$ cat config.mk
export PLATFORM = ihp-sg13g2
export DESIGN_NAME = ras_ctrl
export DESIGN_NICKNAME = d
export VERILOG_FILES = /design/src/rtl/ras_ctrl.sv
export SDC_FILE = /design/constraint.sdc
export NUM_CORES = 1
export LEC_CHECK = 0
export BUFFER_PORTS_ARGS = -buffer_cell sg13g2_buf_2
export CAP_MARGIN = 20
export CORE_MARGIN = 18
export CORE_UTILIZATION = 49
export DETAILED_ROUTE_END_ITERATION = 12
export PLACE_DENSITY = 0.79
export SLEW_MARGIN = 20
export SYNTH_ARGS = -nofsm -noshare
export SYNTH_HDL_FRONTEND = slang
export SYNTH_SLANG_ARGS = --single-unit
export TNS_END_PERCENT = 1
$ cat constraint.sdc
create_clock -name clk -period 1.8 [get_ports clk]
set_clock_uncertainty 0.15 [all_clocks]
set_input_delay 0.36 -clock clk [delete_from_list [all_inputs] [get_ports clk]]
set_output_delay 0.36 -clock clk [all_outputs]
set_load 0.05 [all_outputs]
$ cat src/rtl/ras_ctrl.sv
// Return-address-stack sequencer: call/ret decode, overflow shadow count, flush unwind.
// Optional RAS_CTRL_STATS_EN adds saturating call / return-miss counters.
module ras_ctrl #(
  parameter int unsigned DEPTH = 8,
  parameter int unsigned AW    = 16,
  parameter int unsigned CW    = 4,
  parameter int unsigned OW    = 4
) (
  input  logic          clk,
  input  logic          rst,
  input  logic          call_valid,
  input  logic [AW-1:0] call_ret_addr,
  input  logic          ret_valid,
  output logic [AW-1:0] ret_target,
  output logic          ret_target_valid,
  input  logic          ckpt_save,
  input  logic          flush,
  output logic          busy,
  output logic          ras_push,
  output logic [AW-1:0] ras_data,
  output logic          ras_pop,
  input  logic [AW-1:0] ras_top,
  input  logic          ras_err,
  output logic          lossy,
  output logic          fault
`ifdef RAS_CTRL_STATS_EN
  ,
  output logic [15:0]   stat_calls,
  output logic [15:0]   stat_ret_miss
`endif
);

  typedef enum logic [0:0] {StIdle, StUnwind} state_e;

  state_e        state_q, state_d;
  logic [CW-1:0] depth_q, depth_d, target_q, target_d, ckpt_depth_q, ckpt_depth_d;
  logic [OW-1:0] ovf_q, ovf_d, ckpt_ovf_q, ckpt_ovf_d;
  logic          fault_q, fault_d;

  logic idle_ok, do_call, do_ret, conflict, at_full, ovf_sat, ret_pop;

  assign idle_ok  = (state_q == StIdle) && !flush;
  assign do_call  = idle_ok && call_valid && !ret_valid;
  assign do_ret   = idle_ok && ret_valid && !call_valid;
  assign conflict = idle_ok && call_valid && ret_valid;
  assign at_full  = (depth_q == CW'(DEPTH));
  assign ovf_sat  = (ovf_q == {OW{1'b1}});
  // Returns drain the unmirrored calls first; only then does the RAS hold the answer.
  assign ret_pop  = do_ret && (ovf_q == '0) && (depth_q != '0);

  always_ff @(posedge clk) begin
    if (rst) begin
      state_q      <= StIdle;
      depth_q      <= '0;
      ovf_q        <= '0;
      target_q     <= '0;
      ckpt_depth_q <= '0;
      ckpt_ovf_q   <= '0;
      fault_q      <= 1'b0;
    end else begin
      state_q      <= state_d;
      depth_q      <= depth_d;
      ovf_q        <= ovf_d;
      target_q     <= target_d;
      ckpt_depth_q <= ckpt_depth_d;
      ckpt_ovf_q   <= ckpt_ovf_d;
      fault_q      <= fault_d;
    end
  end

  always_comb begin
    state_d      = state_q;
    depth_d      = depth_q;
    ovf_d        = ovf_q;
    target_d     = target_q;
    ckpt_depth_d = ckpt_depth_q;
    ckpt_ovf_d   = ckpt_ovf_q;
    fault_d      = fault_q | ras_err | conflict;
    if (flush) begin
      ovf_d = ckpt_ovf_q;
      if (ckpt_depth_q < depth_q) begin
        state_d  = StUnwind;
        target_d = ckpt_depth_q;
      end else begin
        state_d = StIdle;
      end
    end else begin
      unique case (state_q)
        StIdle: begin
          if (ckpt_save) begin
            ckpt_depth_d = depth_q;
            ckpt_ovf_d   = ovf_q;
          end
          if (do_call) begin
            if (!at_full) depth_d = depth_q + CW'(1);
            else if (!ovf_sat) ovf_d = ovf_q + OW'(1);
          end
          if (do_ret) begin
            if (ovf_q != '0) ovf_d = ovf_q - OW'(1);
            else if (depth_q != '0) depth_d = depth_q - CW'(1);
          end
        end
        StUnwind: begin
          depth_d = depth_q - CW'(1);
          if (depth_q - CW'(1) == target_q) state_d = StIdle;
        end
      endcase
    end
  end

  always_comb begin
    busy             = (state_q == StUnwind);
    ras_push         = do_call && !at_full;
    ras_pop          = ret_pop || ((state_q == StUnwind) && !flush);
    ras_data         = call_ret_addr;
    ret_target       = (depth_q != '0) ? ras_top : '0;
    ret_target_valid = ret_pop;
    fault            = fault_q;
    if (flush) lossy = (ckpt_depth_q > depth_q);
    else       lossy = do_call && at_full && ovf_sat;
  end

`ifdef RAS_CTRL_STATS_EN
  logic [15:0] stat_calls_q, stat_ret_miss_q;

  always_ff @(posedge clk) begin
    if (rst) begin
      stat_calls_q    <= '0;
      stat_ret_miss_q <= '0;
    end else begin
      if (do_call && (stat_calls_q != 16'hffff)) stat_calls_q <= stat_calls_q + 16'd1;
      if (do_ret && !ret_pop && (stat_ret_miss_q != 16'hffff)) begin
        stat_ret_miss_q <= stat_ret_miss_q + 16'd1;
      end
    end
  end

  assign stat_calls    = stat_calls_q;
  assign stat_ret_miss = stat_ret_miss_q;
`endif

endmodule
$ cat ihp-sg13g2_excerpts/config.mk
# Some lines of ihp-sg13g2/config.mk
# The design's config.mk overrides what is set with ?=.
export DONT_USE_CELLS += \
sg13g2_lgcp_1 \
sg13g2_sighold \
sg13g2_slgcp_1 \
sg13g2_dfrbp_2
export MIN_ROUTING_LAYER    ?= Metal2
export MAX_ROUTING_LAYER    ?= Metal5
$ cat ihp-sg13g2_excerpts/tech.lef
# Some lines of ihp-sg13g2/lef/sg13g2_tech.lef
LAYER Metal1
  TYPE ROUTING ;
  DIRECTION HORIZONTAL ;
  PITCH 0.42 ;
  WIDTH 0.16 ;
END Metal1
LAYER Metal2
  TYPE ROUTING ;
  DIRECTION VERTICAL ;
  PITCH 0.48 ;
  WIDTH 0.20 ;
END Metal2
LAYER Metal3
  TYPE ROUTING ;
  DIRECTION HORIZONTAL ;
  PITCH 0.42 ;
  WIDTH 0.20 ;
END Metal3
LAYER Metal4
  TYPE ROUTING ;
  DIRECTION VERTICAL ;
  PITCH 0.48 ;
  WIDTH 0.20 ;
END Metal4
LAYER Metal5
  TYPE ROUTING ;
  DIRECTION HORIZONTAL ;
  PITCH 0.42 ;
  WIDTH 0.20 ;
END Metal5
# Some lines of ihp-sg13g2/lef/sg13g2_stdcell.lef
SITE CoreSite
  CLASS CORE ;
  SIZE 0.48 BY 3.78 ;
END CoreSite
$ cat ihp-sg13g2_excerpts/setRC.tcl
# Some lines of ihp-sg13g2/setRC.tcl
# kohm/um and pF/um, for estimates until the routed wires are extracted.
set_layer_rc -layer Metal2 -resistance 2.53519E-03 -capacitance 1.69121E-04
set_layer_rc -layer Metal3 -resistance 1.54329E-03 -capacitance 1.82832E-04
set_layer_rc -layer Metal4 -resistance 6.31424E-04 -capacitance 1.66454E-04
set_layer_rc -layer Metal5 -resistance 6.84051E-04 -capacitance 8.57431E-05
set_wire_rc -signal -resistance 2.07259E-03 -capacitance 1.73072E-04
set_wire_rc -clock -resistance 2.48603E-03 -capacitance 1.44812E-04
$ cat ihp-sg13g2_excerpts/cells.lib
/* Parts of the Liberty data used for synthesis and timing (excerpt, values as in the source). It
   holds, for a selection of cell families, the type with the most instances after synthesis. Some
   cells of the worst setup path after layout are included. Some of that path's arcs have their
   delay table, with only the index points near the path's slews and loads. Further tables are
   examples, with their first few index points only. Everything else is left out. */
/* ihp-sg13g2/lib/sg13g2_stdcell_typ_1p20V_25C.lib */
library (sg13g2_stdcell_typ_1p20V_25C) {
  delay_model : table_lookup;
  capacitive_load_unit (1,pf);
  leakage_power_unit : "1pW";
  time_unit : "1ns";
  voltage_unit : "1V";
  nom_temperature : 25;
  nom_voltage : 1.2;
  operating_conditions (sg13g2_stdcell_typ_1p20V_25C) {
    process : 1;
    temperature : 25;
    voltage : 1.2;
  }
  lu_table_template (TIMING_DELAY_7x7ds1) {
    variable_1 : input_net_transition;
    variable_2 : total_output_net_capacitance;
  }
  power_lut_template (passive_POWER_7x1ds1) {
    variable_1 : input_transition_time;
  }
  cell (sg13g2_a21oi_1) {
    area : 9.072;
    cell_leakage_power : 114.477;
    pin (Y) {
      direction : "output";
      function : "!((A1*A2)+B1)";
    }
    pin (A1) {
      direction : "input";
      capacitance : 0.00301392;
      rise_capacitance : 0.00298592;
      fall_capacitance : 0.00304192;
    }
    pin (A2) {
      direction : "input";
      capacitance : 0.00304949;
      rise_capacitance : 0.00309582;
      fall_capacitance : 0.00300316;
    }
    pin (B1) {
      direction : "input";
      capacitance : 0.00287829;
      rise_capacitance : 0.0029488;
      fall_capacitance : 0.00280779;
    }
  }
  cell (sg13g2_buf_1) {
    area : 7.2576;
    cell_leakage_power : 110.317;
    pin (X) {
      direction : "output";
      function : "A";
    }
    pin (A) {
      direction : "input";
      capacitance : 0.00226339;
      rise_capacitance : 0.00229273;
      fall_capacitance : 0.00223405;
    }
  }
  cell (sg13g2_buf_2) {
    area : 9.072;
    pin (X) {
      direction : "output";
      function : "A";
      timing () {
        related_pin : "A";
        timing_sense : positive_unate;
        timing_type : combinational;
        cell_rise (TIMING_DELAY_7x7ds1) {
          index_1 ("0.0186, 0.0966, 0.174");
          index_2 ("0.001, 0.0468, 0.078");
          values ( \
            "0.0560683, 0.126202, 0.169967", \
            "0.0935084, 0.164723, 0.20844", \
            "0.117733, 0.190429, 0.234213" \
          );
        }
      }
    }
    pin (A) {
      direction : "input";
      capacitance : 0.00261926;
      rise_capacitance : 0.002663;
      fall_capacitance : 0.00257552;
    }
  }
  cell (sg13g2_dfrbpq_1) {
    area : 48.9888;
    cell_leakage_power : 510.516;
    pin (Q) {
      direction : "output";
      function : "IQ";
      timing () {
        related_pin : "CLK";
        timing_sense : non_unate;
        timing_type : rising_edge;
        cell_fall (TIMING_DELAY_7x7ds1) {
          index_1 ("0.0186, 0.0966");
          index_2 ("0.0234, 0.039");
          values ( \
            "0.209118, 0.243731", \
            "0.246853, 0.281603" \
          );
        }
      }
    }
    pin (CLK) {
      direction : "input";
      capacitance : 0.00276968;
      rise_capacitance : 0.00296935;
      fall_capacitance : 0.00253673;
      internal_power () {
        rise_power (passive_POWER_7x1ds1) {
          index_1 ("0.0186, 0.0966");
          values ( \
            "0.0110468, 0.0106605" \
          );
        }
      }
    }
    pin (D) {
      direction : "input";
      capacitance : 0.00141962;
      rise_capacitance : 0.00140953;
      fall_capacitance : 0.00142972;
    }
    pin (RESET_B) {
      direction : "input";
      capacitance : 0.00508666;
      rise_capacitance : 0.00509659;
      fall_capacitance : 0.00507838;
    }
    ff (IQ,IQN) {
      clear : "RESET_B'";
      clocked_on : "CLK";
      next_state : "D";
    }
  }
  cell (sg13g2_nand2_1) {
    area : 7.2576;
    cell_leakage_power : 81.2456;
    pin (Y) {
      direction : "output";
      function : "!(A*B)";
    }
    pin (A) {
      direction : "input";
      capacitance : 0.00288593;
      rise_capacitance : 0.00292764;
      fall_capacitance : 0.00284422;
    }
    pin (B) {
      direction : "input";
      capacitance : 0.00297812;
      rise_capacitance : 0.00309603;
      fall_capacitance : 0.0028602;
    }
  }
  cell (sg13g2_nor2b_1) {
    area : 9.072;
    cell_leakage_power : 130.258;
    pin (Y) {
      direction : "output";
      function : "!(A+!B_N)";
    }
    pin (A) {
      direction : "input";
      capacitance : 0.00292348;
      rise_capacitance : 0.00299738;
      fall_capacitance : 0.00284958;
    }
    pin (B_N) {
      direction : "input";
      capacitance : 0.00226593;
      rise_capacitance : 0.00229613;
      fall_capacitance : 0.00223574;
    }
  }
  cell (sg13g2_nor4_2) {
    area : 21.7728;
    pin (Y) {
      direction : "output";
      function : "!(A+B+C+D)";
      timing () {
        related_pin : "B";
        timing_sense : negative_unate;
        timing_type : combinational;
        cell_rise (TIMING_DELAY_7x7ds1) {
          index_1 ("0.0186, 0.0966");
          index_2 ("0.001, 0.0468");
          values ( \
            "0.106402, 0.381209", \
            "0.131772, 0.407908" \
          );
        }
      }
    }
    pin (A) {
      direction : "input";
      capacitance : 0.00575888;
      rise_capacitance : 0.00569235;
      fall_capacitance : 0.0058254;
    }
    pin (B) {
      direction : "input";
      capacitance : 0.00571716;
      rise_capacitance : 0.00569981;
      fall_capacitance : 0.0057345;
    }
    pin (C) {
      direction : "input";
      capacitance : 0.00567206;
      rise_capacitance : 0.00570015;
      fall_capacitance : 0.00564397;
    }
    pin (D) {
      direction : "input";
      capacitance : 0.00553397;
      rise_capacitance : 0.00571868;
      fall_capacitance : 0.00534926;
    }
  }
  cell (sg13g2_or2_2) {
    area : 10.8864;
    pin (X) {
      direction : "output";
      function : "(A+B)";
      timing () {
        related_pin : "B";
        timing_sense : positive_unate;
        timing_type : combinational;
        cell_rise (TIMING_DELAY_7x7ds1) {
          index_1 ("0.174, 0.3294");
          index_2 ("0.001, 0.0468");
          values ( \
            "0.128469, 0.202712", \
            "0.166148, 0.244875" \
          );
        }
      }
    }
    pin (A) {
      direction : "input";
      capacitance : 0.00245609;
      rise_capacitance : 0.00244437;
      fall_capacitance : 0.00246782;
    }
    pin (B) {
      direction : "input";
      capacitance : 0.00228363;
      rise_capacitance : 0.00233603;
      fall_capacitance : 0.00223122;
    }
  }
  cell (sg13g2_or4_1) {
    area : 14.5152;
    pin (X) {
      direction : "output";
      function : "(A+B+C+D)";
      timing () {
        related_pin : "A";
        timing_sense : positive_unate;
        timing_type : combinational;
        cell_fall (TIMING_DELAY_7x7ds1) {
          index_1 ("0.0186, 0.0966");
          index_2 ("0.001, 0.0234, 0.039");
          values ( \
            "0.186325, 0.273292, 0.314355", \
            "0.21251, 0.299456, 0.341238" \
          );
        }
      }
    }
    pin (A) {
      direction : "input";
      capacitance : 0.00258785;
      rise_capacitance : 0.00260102;
      fall_capacitance : 0.00257468;
    }
    pin (B) {
      direction : "input";
      capacitance : 0.00249715;
      rise_capacitance : 0.00253225;
      fall_capacitance : 0.00246206;
    }
    pin (C) {
      direction : "input";
      capacitance : 0.00246439;
      rise_capacitance : 0.00251537;
      fall_capacitance : 0.00241342;
    }
    pin (D) {
      direction : "input";
      capacitance : 0.00238229;
      rise_capacitance : 0.00248657;
      fall_capacitance : 0.00227801;
    }
  }
}
Word-level counts from Yosys, hierarchy flattened
Index checks and enable logic that the tools add are counted.

storage, ports and cells
  logic and storage cells = 62
  input bits = 39
  register bits = 22

operators by class
  reduce and logical (&&, ||, !) cells = 22
  order comparisons = 2
  $add $sub $neg = 4
  mux-type cells = 19
  equality and inequality tests = 4
  bitwise operators = 4

operators by type and width
  cell                                               count
  two-way mux 4 bit                                  12
  two-way mux 16 bit                                 1
  logical AND 1 bit                                  12
  adder 4 x 1 -> 4 bit (second input constant)       2
  equality test 4 bit (second input constant)        2
  case mux 4 bit (2 select lines)                    1
  nonzero test 4 bit                                 2
  subtractor 4 x 1 -> 4 bit (second input constant)  2
  two-way mux 1 bit                                  5
  equality test 4 bit                                1
  > comparator 4 bit                                 1
  zero test 1 bit                                    4
  zero test 4 bit                                    1
  less-than comparator 4 bit                         1
  AND reduction 3 bit                                1
  inequality test 2 bit (second input constant)      1
  NOT 1 bit                                          2
  bitwise OR 1 bit                                   2
  AND reduction 2 bit                                1
  logical OR 1 bit                                   1

Logic depth before layout (Yosys ltp)
  word-level depth = 9
  gate-level depth with buffers = 7
  depth with buffers taken out = 5

Worst setup path after synthesis
No wires, ideal clock.

  kind = input -> output
  start point = input port flush
  end point = output port ras_pop
  path slack = -86 ps
  stages on the path = 4
  required time = 1,290 ps
  arrival time = 1,376 ps
  cells stage by stage = buf_2 -> or2_1 -> nor4_2 -> or2_1

between the ends
  longest elaborated chain between the ends = 7
  elaborated cells between the ends (all ways) = 8
  classes of those cells = reduce/logical (8)

ends and longest elaborated chain
  what                             line  source
  start, declared                  17    input logic flush,
  zero test 1 bit                  42    assign idle_ok = (state_q == StIdle) && !flush;
  logical AND 1 bit                42
  logical AND 1 bit (2 in series)  44    assign do_ret = idle_ok && ret_valid && !call_valid;
  logical AND 1 bit (2 in series)  49    assign ret_pop = do_ret && (ovf_q == '0) && (depth_q != '0);
  via ret_target_valid             15    output logic ret_target_valid,
  logical OR 1 bit                 114   ras_pop = ret_pop || ((state_q == StUnwind) && !flush);
  end, declared                    21    output logic ras_pop,

The timed path passes the listed nets, and every way through them passes these cells.

Worst setup path in the final report
  start point = register ovf_q[3]
  end point = output port ras_pop

between the ends
  longest elaborated chain between the ends = 4

ends and longest elaborated chain
  what                             line  source
  start, declared                  37    logic [OW-1:0] ovf_q, ovf_d, ckpt_ovf_q, ckpt_ovf_d;
  start signal, assigned           63    ovf_q <= ovf_d;
  zero test 4 bit                  49
  logical AND 1 bit (2 in series)  49
  logical OR 1 bit                 114

Every way passes these cells.

Use of the excerpt's cells after synthesis
instances and area
  cell type                      count  area (µm²)
  nor2b_1                        31     281.2
  nand2_1                        30     217.7
  buf_1                          23     166.9
  dfrbpq_1                       22     1,077.8
  a21oi_1                        22     199.6
  buf_2                          3      27.2
  nor4_2                         2      43.5
  or4_1                          1      14.5
  types not in the excerpt (25)  103    1,097.7
  total                          237    3,126.2

Worst setup path after layout, arc by arc
With extracted wires. A load is pins plus wire; the timer also models wire resistance, so a delay can differ from the table's value at that load.

launch
  kind = register -> output
  launch clock arrival = 0.1855 ns

arc by arc
  cell type  timing arc  transitions   wire delay to the input (ns)  input slew (ns)  load (pF)  cell delay (ns)
  dfrbpq_1   CLK to Q    rise to fall  0.0000                        0.0396           0.0276     0.2285
  or4_1      A to X      fall to fall  0.0003                        0.0903           0.0158     0.2676
  nor4_2     B to Y      fall to rise  0.0002                        0.0839           0.0171     0.2245
  or2_2      B to X      rise to rise  0.0002                        0.2026           0.0035     0.1396
  buf_2      A to X      rise to rise  0.0000                        0.0302           0.0518     0.1386

end of the path
  arrival time = 1.1855 ns
  required time = 1.2900 ns
  path slack = 0.1045 ns

==> impl_metrics.json <==
{
  "grt_max_degree": 9,
  "synth_ff_type": "dfrbpq_1",
  "drt-metal2-wl_microns": 3048,
  "place.detailed.hpwl_microns": 5205,
  "maxCapViolCount": 0,
  "h-tree-depth": 2,
  "crit_path_start_kind": "flop",
  "end_kind": "primary output",
  "grt_pass1_wl_microns": 10570,
  "tns_ps": 0,
  "crit_fanout": 7,
  "clock-sinks": 22,
  "hold_viol": 0,
  "crit_buf_inv": 1,
  "critPathMaxStageDelay_ps": 270,
  "wl_metal3_microns": 3051,
  "maxSlewHeadroom_pct": 89.94,
  "ys_types": 33,
  "die-area_sq_mm": 0.01343,
  "setup_slack_ps": 104.5,
  "power_density_mw_per_mm2": 352.5,
  "p_switching_uw": 366.1,
  "ys_seq_elements": 22,
  "hold_path_depth": 2,
  "cp.arrival_ps": 1190,
  "drv_fanout": 0,
  "layout-area-overhead-vs-synth_pct": 16.72,
  "antenna_found_initial": 0,
  "cts_tree": "built",
  "cts_buffer_depth": 2,
  "min_path_type": "flop to flop",
  "ir_drop_v": 0.003283,
  "taps": 0,
  "gp_congestion": 0.5959,
  "p_int_uw": 919.9,
  "worst-path-stages": 4,
  "run_status": "finished clean",
  "initial_utilization_pct": 52.21,
  "final_util_pct": 60.94,
  "finalNonFillerCells": 299,
  "postCtsSetupBuffers": 0,
  "grt_overflow": 0,
  "portBuffers": 44,
  "layout-drive-gt1-share_pct": 18.39,
  "tightest_slew_ps": 252.1,
  "dr.pass1.iters": 4,
  "drt-initial-drc-count": 83,
  "p_comb_share_pct": 28.4,
  "antenna_left": 0,
  "power_leakage_nw": 157.0,
  "fin_total_pwr_mw": 1.286,
  "yosysSeqAreaShare_pct": 34.48,
  "yosysWarnings": 1,
  "fin_crit_sh_pct": 94.20,
  "setup_viol": 0,
  "core_area_sq_mm": 0.005988,
  "drc": 0,
  "clockPowerShare_pct": 16.6,
  "seq_power_share_pct": 55.0,
  "avgRoutedWirePerCell_microns": 21.32,
  "grt.total_usage_pct": 6.712,
  "multi_input_area_sq_mm": 0.001744,
  "period_needed_ps": 1696,
  "grt_pass1_vias": 1803,
  "wl_metal4_microns": 275,
  "ff2ff_path_depth": 5,
  "die_w_microns": 115.9,
  "synth_area_sq_mm": 0.003126,
  "numCtsBuffers": 5,
  "rows": 20,
  "critPathRequiredTime_ps": 1290,
  "nNetsFinal": 338,
  "viasPerCell": 5.926,
  "clkLatencyLatePin_ps": 190,
  "placedCellCount": 292,
  "chipHeight_microns": 115.9,
  "fmax_mhz": 589.8,
  "place_ws_ps": 198.7,
  "seqCellArea_sq_mm": 0.001080,
  "worstSetupPathType": "flop to primary output",
  "stdcell_area_sq_mm": 0.003649,
  "num_vias": 1772,
  "report.final.slew_viol_count": 0,
  "n_fill_cell": 359,
  "p_sw_share_pct": 28.46,
  "clk_pin_slew_ps": 50,
  "cpMaxStageDelayCell": "or4_1",
  "placed_area_sq_mm": 0.003563,
  "rsz0062_at_grt": "no",
  "synth.avg_cell_area_sq_um": 13.19,
  "whs_ps": 157.9,
  "crit_family": "simple AND/OR/NAND/NOR gates",
  "clk_root_buffer_cell": "buf_4",
  "totalWireLength_microns": 6375,
  "antenna_cells": 0,
  "crit_chain": "or4_1 > nor4_2 > or2_2 > buf_2",
  "ios": 77,
  "synthCells": 237
}
power groups by stage:
stage	Sequential (mW)	Clock [mW]	Combinational [mW]
global placement	0.714	0	0.357
detailed placement	0.715	0	0.361
CTS	0.707	0.222	0.363
floorplan	0.712	0	0.303
finish	0.707	0.213	0.365
global route	0.709	0.241	0.394
what timing repair did:
item                                    4_1_cts  5_1_grt
gates resized for setup                       0        1
hold buffers                                  0        0
endpoints found under the setup margin        0        1
hold endpoints to repair                      0        0
worst paths after layout:
path                 start       endpoint  slack [ps]
max               ovf_q[3]        ras_pop         100
min          ckpt_ovf_q[2]  ckpt_ovf_q[2]         160
max reg2reg       ovf_q[3]     depth_q[2]         330
min reg2reg  ckpt_ovf_q[2]  ckpt_ovf_q[2]         160
tightest hold or removal path: cells and delay by family, from the launching register on:
kind | cells | cell delay, ps
AO/OA/AOI/OAI | 1 | 60
flip-flops | 1 | 180
AND/OR/NAND/NOR | 1 | 30
kinds of logic after synthesis:
| kind of cell | Yosys count | share of synthesized area [%] |
|---|---|---|
| muxes | 4 | 2.322 |
| xor gates and xnor gates | 6 | 2.786 |
| AOI/OAI and AO/OA | 47 | 15.96 |
| buffers and inverters | 37 | 9.576 |
| DFF | 22 | 34.48 |
| other | 1 | 0.2322 |
| and+or+nand+nor | 120 | 34.65 |
synth_stat cells (2+ instances only):
cell type  instances  area [sq um]
nor3_1            12         108.9
buf_4              3         43.55
nand4_1            2         21.77
and2_1             2         18.14
o21ai_1            9         81.65
a221oi_1           9         130.6
or2_1              4         36.29
a21oi_1           22         199.6
nand2_1           30         217.7
dfrbpq_1          22          1078
xnor2_1            5         72.58
buf_2              3         27.22
nor4_1             2         21.77
nand3_1            8         72.58
nand3b_1           2         25.40
inv_1              7         38.10
a21o_1             6         76.20
nor4_2             2         43.55
nand2b_1           9         81.65
mux2_1             4         72.58
nor2b_1           31         281.2
nor2_1            10         72.58
buf_1             23         166.9
cells in the final DEF, fill, tap and decap left out, types with 9 or more instances in the layout:
| cell type | instances |
|---|---|
| a21oi_1 | 22 |
| a221oi_1 | 9 |
| buf_1 | 20 |
| buf_2 | 44 |
| dfrbpq_1 | 21 |
| inv_1 | 9 |
| nand2_1 | 30 |
| nand2b_1 | 9 |
| nor2_1 | 10 |
| nor2b_1 | 31 |
| nor3_1 | 12 |
| o21ai_1 | 9 |
| tiehi | 22 |
layer usage:
metal	share of wire (%)	vias up	track usage (%)
Metal4	4.3	0	0.4180
Metal2	48	810	15.81
Metal1	-	911	-
Metal5	0	-	0
Metal3	48	51	11.22
layout make-up:
cell class,instances,share of cell area [%]
multi-input cells,177,47.79
flip-flops and latches,22,29.59
repair buffers,64,14.92
tie cells,22,4.376
clock buffers,5,1.989
inverters,7,1.044
clock inverters,2,0.2984
state kept, by name, summed over array words and instances (netlist names):
name,count
fault,1
target_q,4
busy,1
ckpt_ovf_q,4
depth_q,4
ovf_q,4
ckpt_depth_q,4
(Power assumes the default switching activity.)
